## src/rtl/conv_tile_scheduler.sv

```systemverilog
// Walks an odd-sized image in 3x3 windows at stride 2, driving the 2x2 conv core
// and streaming its four results into result RAM. Configured over Avalon-MM.
module conv_tile_scheduler #(
    parameter int DIM_W          = 16,
    parameter int ADDR_W         = 16,
    parameter int TIMEOUT_CYCLES = 1024
) (
    input  logic              csi_clockreset_clk,
    input  logic              csi_clockreset_reset_n,
    input  logic [3:0]        avs_s1_address,
    input  logic              avs_s1_read,
    input  logic              avs_s1_write,
    input  logic [31:0]       avs_s1_writedata,
    output logic [31:0]       avs_s1_readdata,
    output logic              img_rd,
    output logic [ADDR_W-1:0] img_addr,
    input  logic [31:0]       img_rdata,
    output logic              res_wr,
    output logic [ADDR_W-1:0] res_addr,
    output logic [31:0]       res_wdata,
    output logic              core_start,
    output logic [31:0]       core_in_0,
    output logic [31:0]       core_in_1,
    output logic [31:0]       core_in_2,
    output logic [31:0]       core_in_3,
    output logic [31:0]       core_in_4,
    output logic [31:0]       core_in_5,
    output logic [31:0]       core_in_6,
    output logic [31:0]       core_in_7,
    output logic [31:0]       core_in_8,
    input  logic              core_done,
    input  logic [31:0]       core_out_0,
    input  logic [31:0]       core_out_1,
    input  logic [31:0]       core_out_2,
    input  logic [31:0]       core_out_3
);
    localparam int TW = $clog2(TIMEOUT_CYCLES + 1);

    typedef enum logic [2:0] {
        S_IDLE, S_FETCH, S_START, S_WAIT, S_WRITE, S_ADV
    } state_t;

    state_t            r_state, w_next;
    logic [DIM_W-1:0]  r_img_w, r_img_h, r_r, r_c;
    logic [ADDR_W-1:0] r_src, r_dst, r_src_row, r_dst_row, r_row;
    logic [31:0]       r_tile_cnt;
    logic              r_done, r_err_cfg, r_err_to, r_aborted;
    logic [3:0]        r_k;
    logic [1:0]        r_kc, r_j;
    logic [TW-1:0]     r_wait;
    logic [31:0]       r_in [9];
    logic [31:0]       r_out [4];

    logic              w_busy, w_go, w_abort, w_cfg_bad, w_reg_we;
    logic              w_last_col, w_last_row, w_timeout, w_unused;
    logic [ADDR_W-1:0] w_wa, w_wm1, w_ca, w_nsrc_row, w_ndst_row;

    assign w_busy    = (r_state != S_IDLE);
    assign w_abort   = avs_s1_write && avs_s1_address == 4'd0 && avs_s1_writedata[1];
    assign w_go      = avs_s1_write && avs_s1_address == 4'd0 && avs_s1_writedata[0] && !w_abort;
    assign w_reg_we  = avs_s1_write && !w_busy;
    assign w_cfg_bad = (r_img_w < DIM_W'(3)) || (r_img_h < DIM_W'(3)) || !r_img_w[0] || !r_img_h[0];
    assign w_last_col = ({1'b0, r_c} + (DIM_W+1)'(4)) >= {1'b0, r_img_w};
    assign w_last_row = ({1'b0, r_r} + (DIM_W+1)'(4)) >= {1'b0, r_img_h};
    assign w_timeout = !core_done && (r_wait == TW'(TIMEOUT_CYCLES - 1));
    assign w_unused  = ^{avs_s1_read, avs_s1_writedata};

    // Row bases advance by W (image) or W-1 (result) instead of multiplying.
    assign w_wa       = ADDR_W'(r_img_w);
    assign w_wm1      = w_wa - ADDR_W'(1);
    assign w_ca       = ADDR_W'(r_c);
    assign w_nsrc_row = r_src_row + w_wa + w_wa;
    assign w_ndst_row = r_dst_row + w_wm1 + w_wm1;

    assign img_addr  = r_row + w_ca + ADDR_W'(r_kc);
    assign res_addr  = r_row + w_ca + ADDR_W'(r_j[0]);
    assign res_wdata = r_out[r_j];
    assign core_in_0 = r_in[0];
    assign core_in_1 = r_in[1];
    assign core_in_2 = r_in[2];
    assign core_in_3 = r_in[3];
    assign core_in_4 = r_in[4];
    assign core_in_5 = r_in[5];
    assign core_in_6 = r_in[6];
    assign core_in_7 = r_in[7];
    assign core_in_8 = r_in[8];

    always_comb begin
        w_next     = r_state;
        img_rd     = 1'b0;
        res_wr     = 1'b0;
        core_start = 1'b0;
        unique case (r_state)
            S_IDLE:  if (w_go && !w_cfg_bad) w_next = S_FETCH;
            S_FETCH: begin
                img_rd = (r_k != 4'd9);
                if (r_k == 4'd9) w_next = S_START;
            end
            S_START: begin
                core_start = 1'b1;
                w_next     = S_WAIT;
            end
            S_WAIT: begin
                if (core_done)      w_next = S_WRITE;
                else if (w_timeout) w_next = S_IDLE;
            end
            S_WRITE: begin
                res_wr = 1'b1;
                if (r_j == 2'd3) w_next = S_ADV;
            end
            S_ADV:   w_next = (w_last_col && w_last_row) ? S_IDLE : S_FETCH;
            default: w_next = S_IDLE;
        endcase
        if (w_abort && w_busy) w_next = S_IDLE;
    end

    always_comb begin
        avs_s1_readdata = '0;
        case (avs_s1_address)
            4'd1: avs_s1_readdata = {27'd0, r_aborted, r_err_to, r_err_cfg, r_done, w_busy};
            4'd2: avs_s1_readdata = 32'(r_img_w);
            4'd3: avs_s1_readdata = 32'(r_img_h);
            4'd4: avs_s1_readdata = 32'(r_src);
            4'd5: avs_s1_readdata = 32'(r_dst);
            4'd6: avs_s1_readdata = r_tile_cnt;
            default: avs_s1_readdata = '0;
        endcase
    end

    always_ff @(posedge csi_clockreset_clk) begin
        if (!csi_clockreset_reset_n) begin
            r_state <= S_IDLE;
            r_img_w <= '0;  r_img_h <= '0;  r_r <= '0;  r_c <= '0;
            r_src <= '0;  r_dst <= '0;  r_src_row <= '0;  r_dst_row <= '0;
            r_row <= '0;  r_tile_cnt <= '0;  r_k <= '0;  r_kc <= '0;
            r_j <= '0;  r_wait <= '0;
            r_done <= 1'b0;  r_err_cfg <= 1'b0;
            r_err_to <= 1'b0;  r_aborted <= 1'b0;
            for (int i = 0; i < 9; i++) r_in[i] <= '0;
            for (int i = 0; i < 4; i++) r_out[i] <= '0;
        end else begin
            r_state <= w_next;
            if (w_reg_we) begin
                case (avs_s1_address)
                    4'd2: r_img_w <= avs_s1_writedata[DIM_W-1:0];
                    4'd3: r_img_h <= avs_s1_writedata[DIM_W-1:0];
                    4'd4: r_src   <= avs_s1_writedata[ADDR_W-1:0];
                    4'd5: r_dst   <= avs_s1_writedata[ADDR_W-1:0];
                    default: ;
                endcase
            end
            if (avs_s1_write && avs_s1_address == 4'd1) begin
                if (avs_s1_writedata[1]) r_done    <= 1'b0;
                if (avs_s1_writedata[2]) r_err_cfg <= 1'b0;
                if (avs_s1_writedata[3]) r_err_to  <= 1'b0;
                if (avs_s1_writedata[4]) r_aborted <= 1'b0;
            end
            unique case (r_state)
                S_IDLE: if (w_go) begin
                    if (w_cfg_bad) begin
                        r_err_cfg <= 1'b1;
                    end else begin
                        r_tile_cnt <= '0;
                        r_done <= 1'b0;  r_err_cfg <= 1'b0;
                        r_err_to <= 1'b0;  r_aborted <= 1'b0;
                        r_r <= '0;  r_c <= '0;  r_k <= '0;  r_kc <= '0;
                        r_src_row <= r_src;
                        r_dst_row <= r_dst;
                        r_row     <= r_src;
                    end
                end
                S_FETCH: begin
                    if (r_k != 4'd0) r_in[r_k - 4'd1] <= img_rdata;
                    if (r_k == 4'd9) begin
                        r_k <= '0;
                    end else begin
                        r_k <= r_k + 4'd1;
                        if (r_kc == 2'd2) begin
                            r_kc  <= '0;
                            r_row <= r_row + w_wa;
                        end else begin
                            r_kc <= r_kc + 2'd1;
                        end
                    end
                end
                S_START: r_wait <= '0;
                S_WAIT: begin
                    if (core_done) begin
                        r_out[0] <= core_out_0;
                        r_out[1] <= core_out_1;
                        r_out[2] <= core_out_2;
                        r_out[3] <= core_out_3;
                        r_row    <= r_dst_row;
                        r_j      <= '0;
                    end else begin
                        r_wait <= r_wait + TW'(1);
                        if (w_timeout) r_err_to <= 1'b1;
                    end
                end
                S_WRITE: begin
                    r_j <= r_j + 2'd1;
                    if (r_j == 2'd1) r_row <= r_row + w_wm1;
                end
                S_ADV: begin
                    r_tile_cnt <= r_tile_cnt + 32'd1;
                    if (w_last_col) begin
                        r_c       <= '0;
                        r_r       <= r_r + DIM_W'(2);
                        r_src_row <= w_nsrc_row;
                        r_dst_row <= w_ndst_row;
                        r_row     <= w_nsrc_row;
                        if (w_last_row && !w_abort) r_done <= 1'b1;
                    end else begin
                        r_c   <= r_c + DIM_W'(2);
                        r_row <= r_src_row;
                    end
                end
                default: ;
            endcase
            if (w_abort && w_busy) r_aborted <= 1'b1;
        end
    end
endmodule

```

## config.mk

```make
export PLATFORM = asap7
export DESIGN_NAME = conv_tile_scheduler
export DESIGN_NICKNAME = d
export VERILOG_FILES = /design/src/rtl/conv_tile_scheduler.sv
export SDC_FILE = /design/constraint.sdc
export NUM_CORES = 1
export LEC_CHECK = 0
export ABC_AREA = 0
export BUFFER_PORTS_ARGS = -buffer_cell BUFx4_ASAP7_75t_R
export CORE_MARGIN = 1
export CORE_UTILIZATION = 31
export CORNER = WC
export CTS_BUF_LIST = BUFx16f_ASAP7_75t_R
export CTS_CLUSTER_DIAMETER = 30
export DETAILED_ROUTE_END_ITERATION = 12
export PLACE_DENSITY = 0.59
export SETUP_SLACK_MARGIN = 5.0
export SKIP_LAST_GASP = 1
export SLEW_MARGIN = 20
export SYNTH_ARGS = -nofsm -noshare
export SYNTH_HDL_FRONTEND = slang
export SYNTH_SLANG_ARGS = --single-unit
```

## constraint.sdc

```tcl
# times in ps, capacitances in fF
create_clock -name csi_clockreset_clk -period 1730 [get_ports csi_clockreset_clk]
set_input_delay 86.5 -clock csi_clockreset_clk [delete_from_list [all_inputs] [get_ports csi_clockreset_clk]]
set_output_delay 86.5 -clock csi_clockreset_clk [all_outputs]
set_load 5 [all_outputs]
```

==> impl_results.md, run 1 <==
- Status: complete, no violations
- Hold path depth: 2
- P&R area growth vs syn: 10.9%
- Worst-Margin Slew: ~260 ps
- Critical-path maximum fanout: 10
- #FFs+latches synth: ~600
- Largest net degree at the start of global routing: 100
- RSZ-0062 raised after global routing: false
- Ys flop type: DFFHQNx1
- M2 wire length: roughly 5.9 mm
- Routed M4 length: around 1.5 mm
- Post-layout min period: roughly 1100 ps
- DP Wirelength: 10.5 mm
- Fillers: 7446
- Most common cell in the synthesized netlist: DFFHQNx1
- Multi-input combinational cell area: ~260 um^2
- WP buf/inv: 2
- Hold/Removal Path Class: in2reg
- Max Buffers Root-to-Sink: 3
- Netlist cell types: 42
- First-pass DRT Iterations: 4
- Synth area leader: DFFHQNx1
- CTS tree: done
- # port buffers: 570
- M3 WL: 6.63 mm
- Worst vdd ir: slightly below 0.8 mV
- Levels on crit path: 14
- Max stage delay on crit path: 126 ps
- Ys async rst share: 0%
- FF-to-FF path depth: 13
- Avg Cell Area, Syn: 0.120 um^2
- Gr ovfl total: 0
- Drt drc: 0
- Slew Limit Fails: 0
- Setup TNS: 0 ps
- Fin nets: around 4500
- Max_cap viols: 0
- CP most frequent cell: MAJx2
- Critical path required time: 1644 ps
- Worst rel slew slack: 20.2%
- Diodes inserted: 0
- Top-level I/O count: approximately 590
- Post-CTS Resized: 0
- Core area: 0.00161 mm^2
- Final Setup Violations: 0
- Die ar.: between 0.0015 and 0.002 mm^2
- Row Count: 148
- CP top delay family: compound AO/OA/AOI/OAI gates
- Cells after Synth: 4187
- Fin util: 34.7%
- R2r setup slk: 730 ps
- Placer Congestion: between 0.5 and 0.6
- Share of cells above drive strength 1: 35.2%
- Data arrival time of the worst path: 1004 ps
- Total wire length: between 10 and 15 mm
- Routed Antenna Nets: 0
- Vias: about 38000
- Pleak: 8770 nW
- Insertion delay to the later sink of the worst-skew pair: 120 ps
- Synth top area share: 35.8%
- Seq/Total Area, Yosys: 35.8%
- Layout Skew: 15.0 ps
- GRT Overall Usage: 9.35%
- Post-synthesis instance area: 503 um^2
- Clock sink count: 618
- Vias/cell: 8.10
- Chip height: 42.3 um
- Final worst slack: 639 ps
- Synth warn: 1
- Final period util: 63.0%
- Final Hold Viols: 0
- WL per Instance: roughly 3.1 um
- First-pass GRT wire length: roughly 21 mm
- Reg area: 180 um^2
- Clk root buf: BUFx16f
- Power per Cell Area: 1580 mW/mm^2
- Post-CTS setup buffer count: 0
- Vias in the first global route: 32300
- Fmax: 917 MHz
- Die width: approximately 42 um
- WS Path Type: reg2out
- Syn nets: 4396
- Pre-CTS setup slack: 746 ps
- CTS Buf Count: 40
- CP cell instances: INVx1 -> FAx1 -> MAJx2 -> OA221x2 -> OR4x1 -> OA211x2 -> AO21x1 -> OA211x2 -> OR2x2 -> MAJx2 -> MAJx2 -> XNOR2x2 -> XNOR2x2 -> BUFx4
- DRT iter0 DRCs: 1185
- Hold Buf Count CTS: 0
- Initial Util: 31.3%
- Commonest cells post-synth: DFFHQNx1, BUFx2, AO21x1
- CP Capture Type: output port
- CTS H-tree depth: 2
- Slowest-stage cell, CP: DFFHQNx1
- Crit path launch type: flip-flop
- Area contributors post-synth: DFFHQNx1, AO21x1, BUFx2
- CTS clk-pin slew, worst paths: 23 ps
[cells in the final DEF (no fill, tap or decap), types with 49 or more instances in the layout]
| master | n |
|---|---|
| AND2x2 | 96 |
| AND3x1 | 380 |
| AO21x1 | 554 |
| AOI21x1 | 50 |
| BUFx2 | 49 |
| BUFx4 | 569 |
| DFFHQNx1 | 616 |
| INVx1 | 512 |
| NAND2x1 | 264 |
| NOR2x1 | 114 |
| OA211x2 | 310 |
| OA21x2 | 91 |
| OR3x1 | 91 |
| XNOR2x2 | 121 |
[layout make-up]
type	count	area share, %
Tap cell	371	1.94
Sequential cell	618	32.3
Multi-Input combinational cell	2486	46.3
Inverter	507	3.99
Timing Repair Buffer	656	12.2
Clock inverter	33	0.879
Clock buffer	40	2.30
[cell families (layout without fill, tap and decap cells)]
logic type	after synthesis	in the layout	synth area share, %
simple gates	1087	1087	19.4
buf+inv	1083	1236	12.8
compound gates	1197	1197	25.7
flops	618	618	35.8
xor+xnor	164	164	5.24
fa+ha+maj	38	38	1.11
[path summary, 6_finish.rpt]
kind / start / endpoint
setup / recovery: r_c[2] / img_addr[15]
hold / removal: img_rdata[31] / r_in[7][31]
setup reg to reg: r_c[3] / r_r[10]
hold reg to reg: r_dst_row[2] / r_dst_row[2]
[where the power goes]
| part | total (mW) | switching, mW | internal, mW | leakage (nW) |
|---|---|---|---|---|
| registers | 0.380 | 0.0214 | 0.357 | 1560 |
| clock network | 0.268 | 0.135 | 0.132 | 330 |
| logic | 0.235 | 0.118 | 0.110 | 6880 |
[worst register-to-register path: cells and delay by family (launching register included)]
family / cells / stage delay, ps
AO/OA/AOI/OAI: 6 / 332
AND/OR/NAND/NOR: 4 / 328
buffers and inverters: 3 / 190
flip-flops: 1 / 141
[flip-flops by register name, indices dropped and copies added (netlist names), named ones only]
register and cells:
r_out 128, r_c 15, r_r 15, r_err_cfg 1, r_j 2, r_src_row 16, r_kc 2, r_wait 11
r_row 16, r_done 1, r_src 16, r_aborted 1, r_in 288, r_dst_row 16, r_dst 16, r_err_to 1
r_img_w 16, r_state 3, r_img_h 16, r_tile_cnt 32, r_k 4
[through the flow]
| stage | cells | total power [mW] | cell area [um^2] | hold WS (ps) |
|---|---|---|---|---|
| floorplan | 4187 | 0.578 | 503 | 80.8 |
| global placement | 4615 | 0.623 | 535 | 83.5 |
| detailed placement | 4621 | 0.624 | 536 | 84.7 |
| CTS | 4694 | 0.884 | 554 | 11.4 |
| global route | 4711 | 0.905 | 558 | 16.6 |
| finish | 4711 | 0.882 | 558 | 26.2 |
[metal layers]
metal,GRT usage (%),part of all wire (%),vias to the layer above
M7,0,0,-
M6,0,0,2
M5,2.63,4.6,2
M4,2.75,10,444
M3,17.9,45,2401
M2,22.6,40,21100
M1,-,-,14200
(Power assumes the default switching activity.)
==> inputs of run 2 (changes only) <==
Settings changed: ABC_AREA 0 to 1, PLACE_DENSITY 0.59 to 0.6.
Clock period 1730 ps to 1080 ps, I/O delays scaled along.
==> run 2 against run 1 <==
Effect of this change: sequential share of layout area about the same; non-clock buffer count increased by 258; area after synthesis decreased by 2.8%; clock power increased by 64%; via count decreased by 2.5%; first-iteration DRC count decreased by 42%; total power increased by 21%; critical path depth unchanged; clock skew increased by 0.80 ps; global-route usage decreased by 0.20 points; combinational power decreased by 64%.
==> impl_results.md, run 2 <==
- Fmax: 1040 MHz
- Chip height: 41.7 um (-1.3%)
- #FFs+latches synth: 618 (unchanged)
- Total wire length: 13.9 mm (-5.3%)
- WL per Instance: 2.86 um (-7.8%)
- Reg area: 180 um^2 (unchanged)
- WS Path Type: reg2out
- Syn nets: 4299 (-2.2%)
- Fin nets: 4652 (+3.0%)
- Setup TNS: 0 ps (unchanged)
- Critical path required time: 1026 ps (-617 ps)
- Clk root buf: BUFx16f
- Routed M4 length: 1.48 mm (+0.89%)
- Vias/cell: 7.68 (-5.2%)
- Max reg flops: 288 (unchanged)
- Commonest non-fill, non-tap cells in the layout: INVx1, DFFHQNx1, BUFx4
- Avg Cell Area, Syn: 0.120 um^2 (-0.47%)
- Fin util: 35.7% (+1.0 points)
- Layout Skew: 15.8 ps (+0.801 ps)
- Commonest cells post-synth: INVx1, DFFHQNx1, BUFx2
- P&R area growth vs syn: 14.1%
- Die width: 41.7 um (-1.3%)
- Synth top area share: 36.9% (+1.0 points)
- Post-DP Area: 518 um^2 (-3.5%)
- Pleak: 8310 nW (-5.3%)
- Worst vdd ir: 1.09 mV (+39%)
- Row Count: 146 (-1.4%)
- Ys flop type: DFFHQNx1
- Clock sink count: 618 (unchanged)
- Max_cap viols: 0 (unchanged)
- Netlist cell types: 43 (+2.4%)
- Vias in the first global route: 32300 (+0.093%)
- Diodes inserted: 0 (unchanged)
- Total power: 1.07 mW (+21%)
- Worst-Margin Slew: 247 ps (-8.43 ps)
- Multi-input combinational cell area: 232 um^2 (-10%)
- Top flop regs: r_in (288), r_out (128), r_tile_cnt (32)
- Hold/Removal Path Class: in2reg
- Area contributors post-synth: DFFHQNx1, BUFx2, AO32x1
- Post-layout min period: 963 ps
- Slew Limit Fails: 0 (unchanged)
- Die ar.: 0.00174 mm^2 (-2.7%)
- Core area: 0.00156 mm^2 (-2.8%)
- Status: complete, no violations
- R2r setup slk: 171 ps (-558 ps)
- First-pass DRT Iterations: 6 (+2)
- Share of cells above drive strength 1: 31.3% (-3.9 points)
- M3 WL: 6.48 mm (-2.2%)
- Initial Util: 31.3% (about the same)
- Synth warn: 1 (unchanged)
- Gr ovfl total: 0 (unchanged)
- GRT Overall Usage: 9.15% (-0.20 points)
- CTS clk-pin slew, worst paths: 22 ps (about the same)
- CTS tree: done
- Cells after Synth: 4090 (-2.3%)
- Final Hold Viols: 0 (unchanged)
- Ys async rst share: 0% (unchanged)
- Synth area leader: DFFHQNx1
- Pre-CTS setup slack: 177 ps (-569 ps)
- Crit path launch type: flip-flop
- Worst rel slew slack: 22.9% (+2.6 points)
- DRT iter0 DRCs: 688 (-42%)
- Largest net degree at the start of global routing: 113 (+13%)
- Commonest non-fill, non-tap cell in the layout: INVx1
- CP Capture Type: output port
- Final period util: 89.1%
- Top-level I/O count: 588 (unchanged)
- Power per Cell Area: 1910 mW/mm^2 (+21%)
- M2 wire length: 5.50 mm (-6.4%)
- Post-CTS Resized: 0 (unchanged)
- CTS H-tree depth: 2 (unchanged)
- Post-CTS setup buffer count: 0 (unchanged)
- Routed Antenna Nets: 0 (unchanged)
- Final design area excluding fillers: 558 um^2 (about the same)
- Data arrival time of the worst path: 909 ps (-96 ps)
- Critical-path maximum fanout: 8 (-2)
- Hold Buf Count CTS: 274 (+274)
- DP Wirelength: 9.91 mm (-5.8%)
- Biggest register: r_in
- # port buffers: 570 (unchanged)
- RSZ-0062 raised after global routing: false
- Insertion delay to the later sink of the worst-skew pair: 120 ps (about the same)
- Vias: 37200 (-2.5%)
- Max Buffers Root-to-Sink: 3 (unchanged)
- Post-synthesis instance area: 489 um^2 (-2.8%)
- CTS Buf Count: 40 (unchanged)
- Most common cell in the synthesized netlist: INVx1
- First-pass GRT wire length: 19.9 mm (-4.3%)
- Seq/Total Area, Yosys: 36.9% (+1.0 points)
- Final worst slack: 117 ps (-522 ps)
- Final Setup Violations: 0 (unchanged)
- Placer Congestion: 0.583 (-0.63%)
- Drt drc: 0 (unchanged)
- Fillers: 7428 (-0.24%)
## run 2: cell count changes after synthesis, sizes merged, moves of 107 or more
cell   previous run  this run
XNOR2           125        18
AND3            380        78
INV             507       720
AO32             18       288
OA211           310        77
NOR2            114       224
AO21            554       308
AO22             15       154
## run 2: metal layers
| layer | vias to the layer above | global-route usage, % | share of wire [%] |
|---|---|---|---|
| M5 | 2 | 1.76 | 2.9 |
| M7 | - | 0 | 0 |
| M1 | 14000 | - | - |
| M2 | 20500 | 22.0 | 40 |
| M6 | 0 | 0 | 0 |
| M3 | 2308 | 18.0 | 47 |
| M4 | 387 | 2.83 | 11 |
## run 2: layout make-up
type | instances | share of cell area (%)
Multi-Input combinational cell | 2149 | 41.6
Tap cell | 366 | 1.91
Clock inverter | 32 | 0.766
Clock buffer | 42 | 2.42
Inverter | 720 | 5.68
Sequential cell | 618 | 32.3
Timing Repair Buffer | 914 | 15.3
## run 2: logic make-up (layout without fill, tap and decap cells)
kind of cell / after synthesis / after routing / share of synthesized area (%)
AOI/OAI and AO/OA: 1177 / 1177 / 27.1
xor gates and xnor gates: 122 / 122 / 4.00
adders and majority gates: 22 / 22 / 0.710
buffers and inverters: 1323 / 1708 / 15.7
DFF: 618 / 618 / 36.9
and+or+nand+nor: 828 / 828 / 15.6
## run 2: through the flow
| step | hold slack (ps) | cells |
|---|---|---|
| floorplan | 67.7 | 4090 |
| global placement | 77.9 | 4479 |
| CTS | 0.00563 | 4832 |
| global route | 2.47 | 4841 |
| finish | 11.8 | 4841 |
| detailed placement | 79.0 | 4484 |
## run 2: power breakdown
group          leakage [nW]  switching (mW)  internal [mW]
registers              1550         0.00188          0.536
logic                  6400          0.0411         0.0380
clock network           352           0.217          0.223
total                  8310           0.260          0.797
## run 2: path summary, 6_finish.rpt
kind,from,endpoint,cells after the start
worst max register to register,r_c[2],r_dst_row[12],14
worst min-delay path,core_out_0[19],r_out[0][19],3
worst min register to register,r_src_row[0],r_src_row[0],1
worst max-delay path,r_c[2],img_addr[15],14
## run 2: critical path: stages (launching register included)
cell,delay (ps)
DFFHQNx1,134
INVx1,68
FAx1,79
BUFx2,53
NOR2x1,28
AND2x2,45
NAND2x1,28
NOR2x1,29
NAND2x1,38
NOR2x1,42
NAND2x1,51
NOR3x1,48
NAND3x1,37
XNOR2x2,60
BUFx4,47
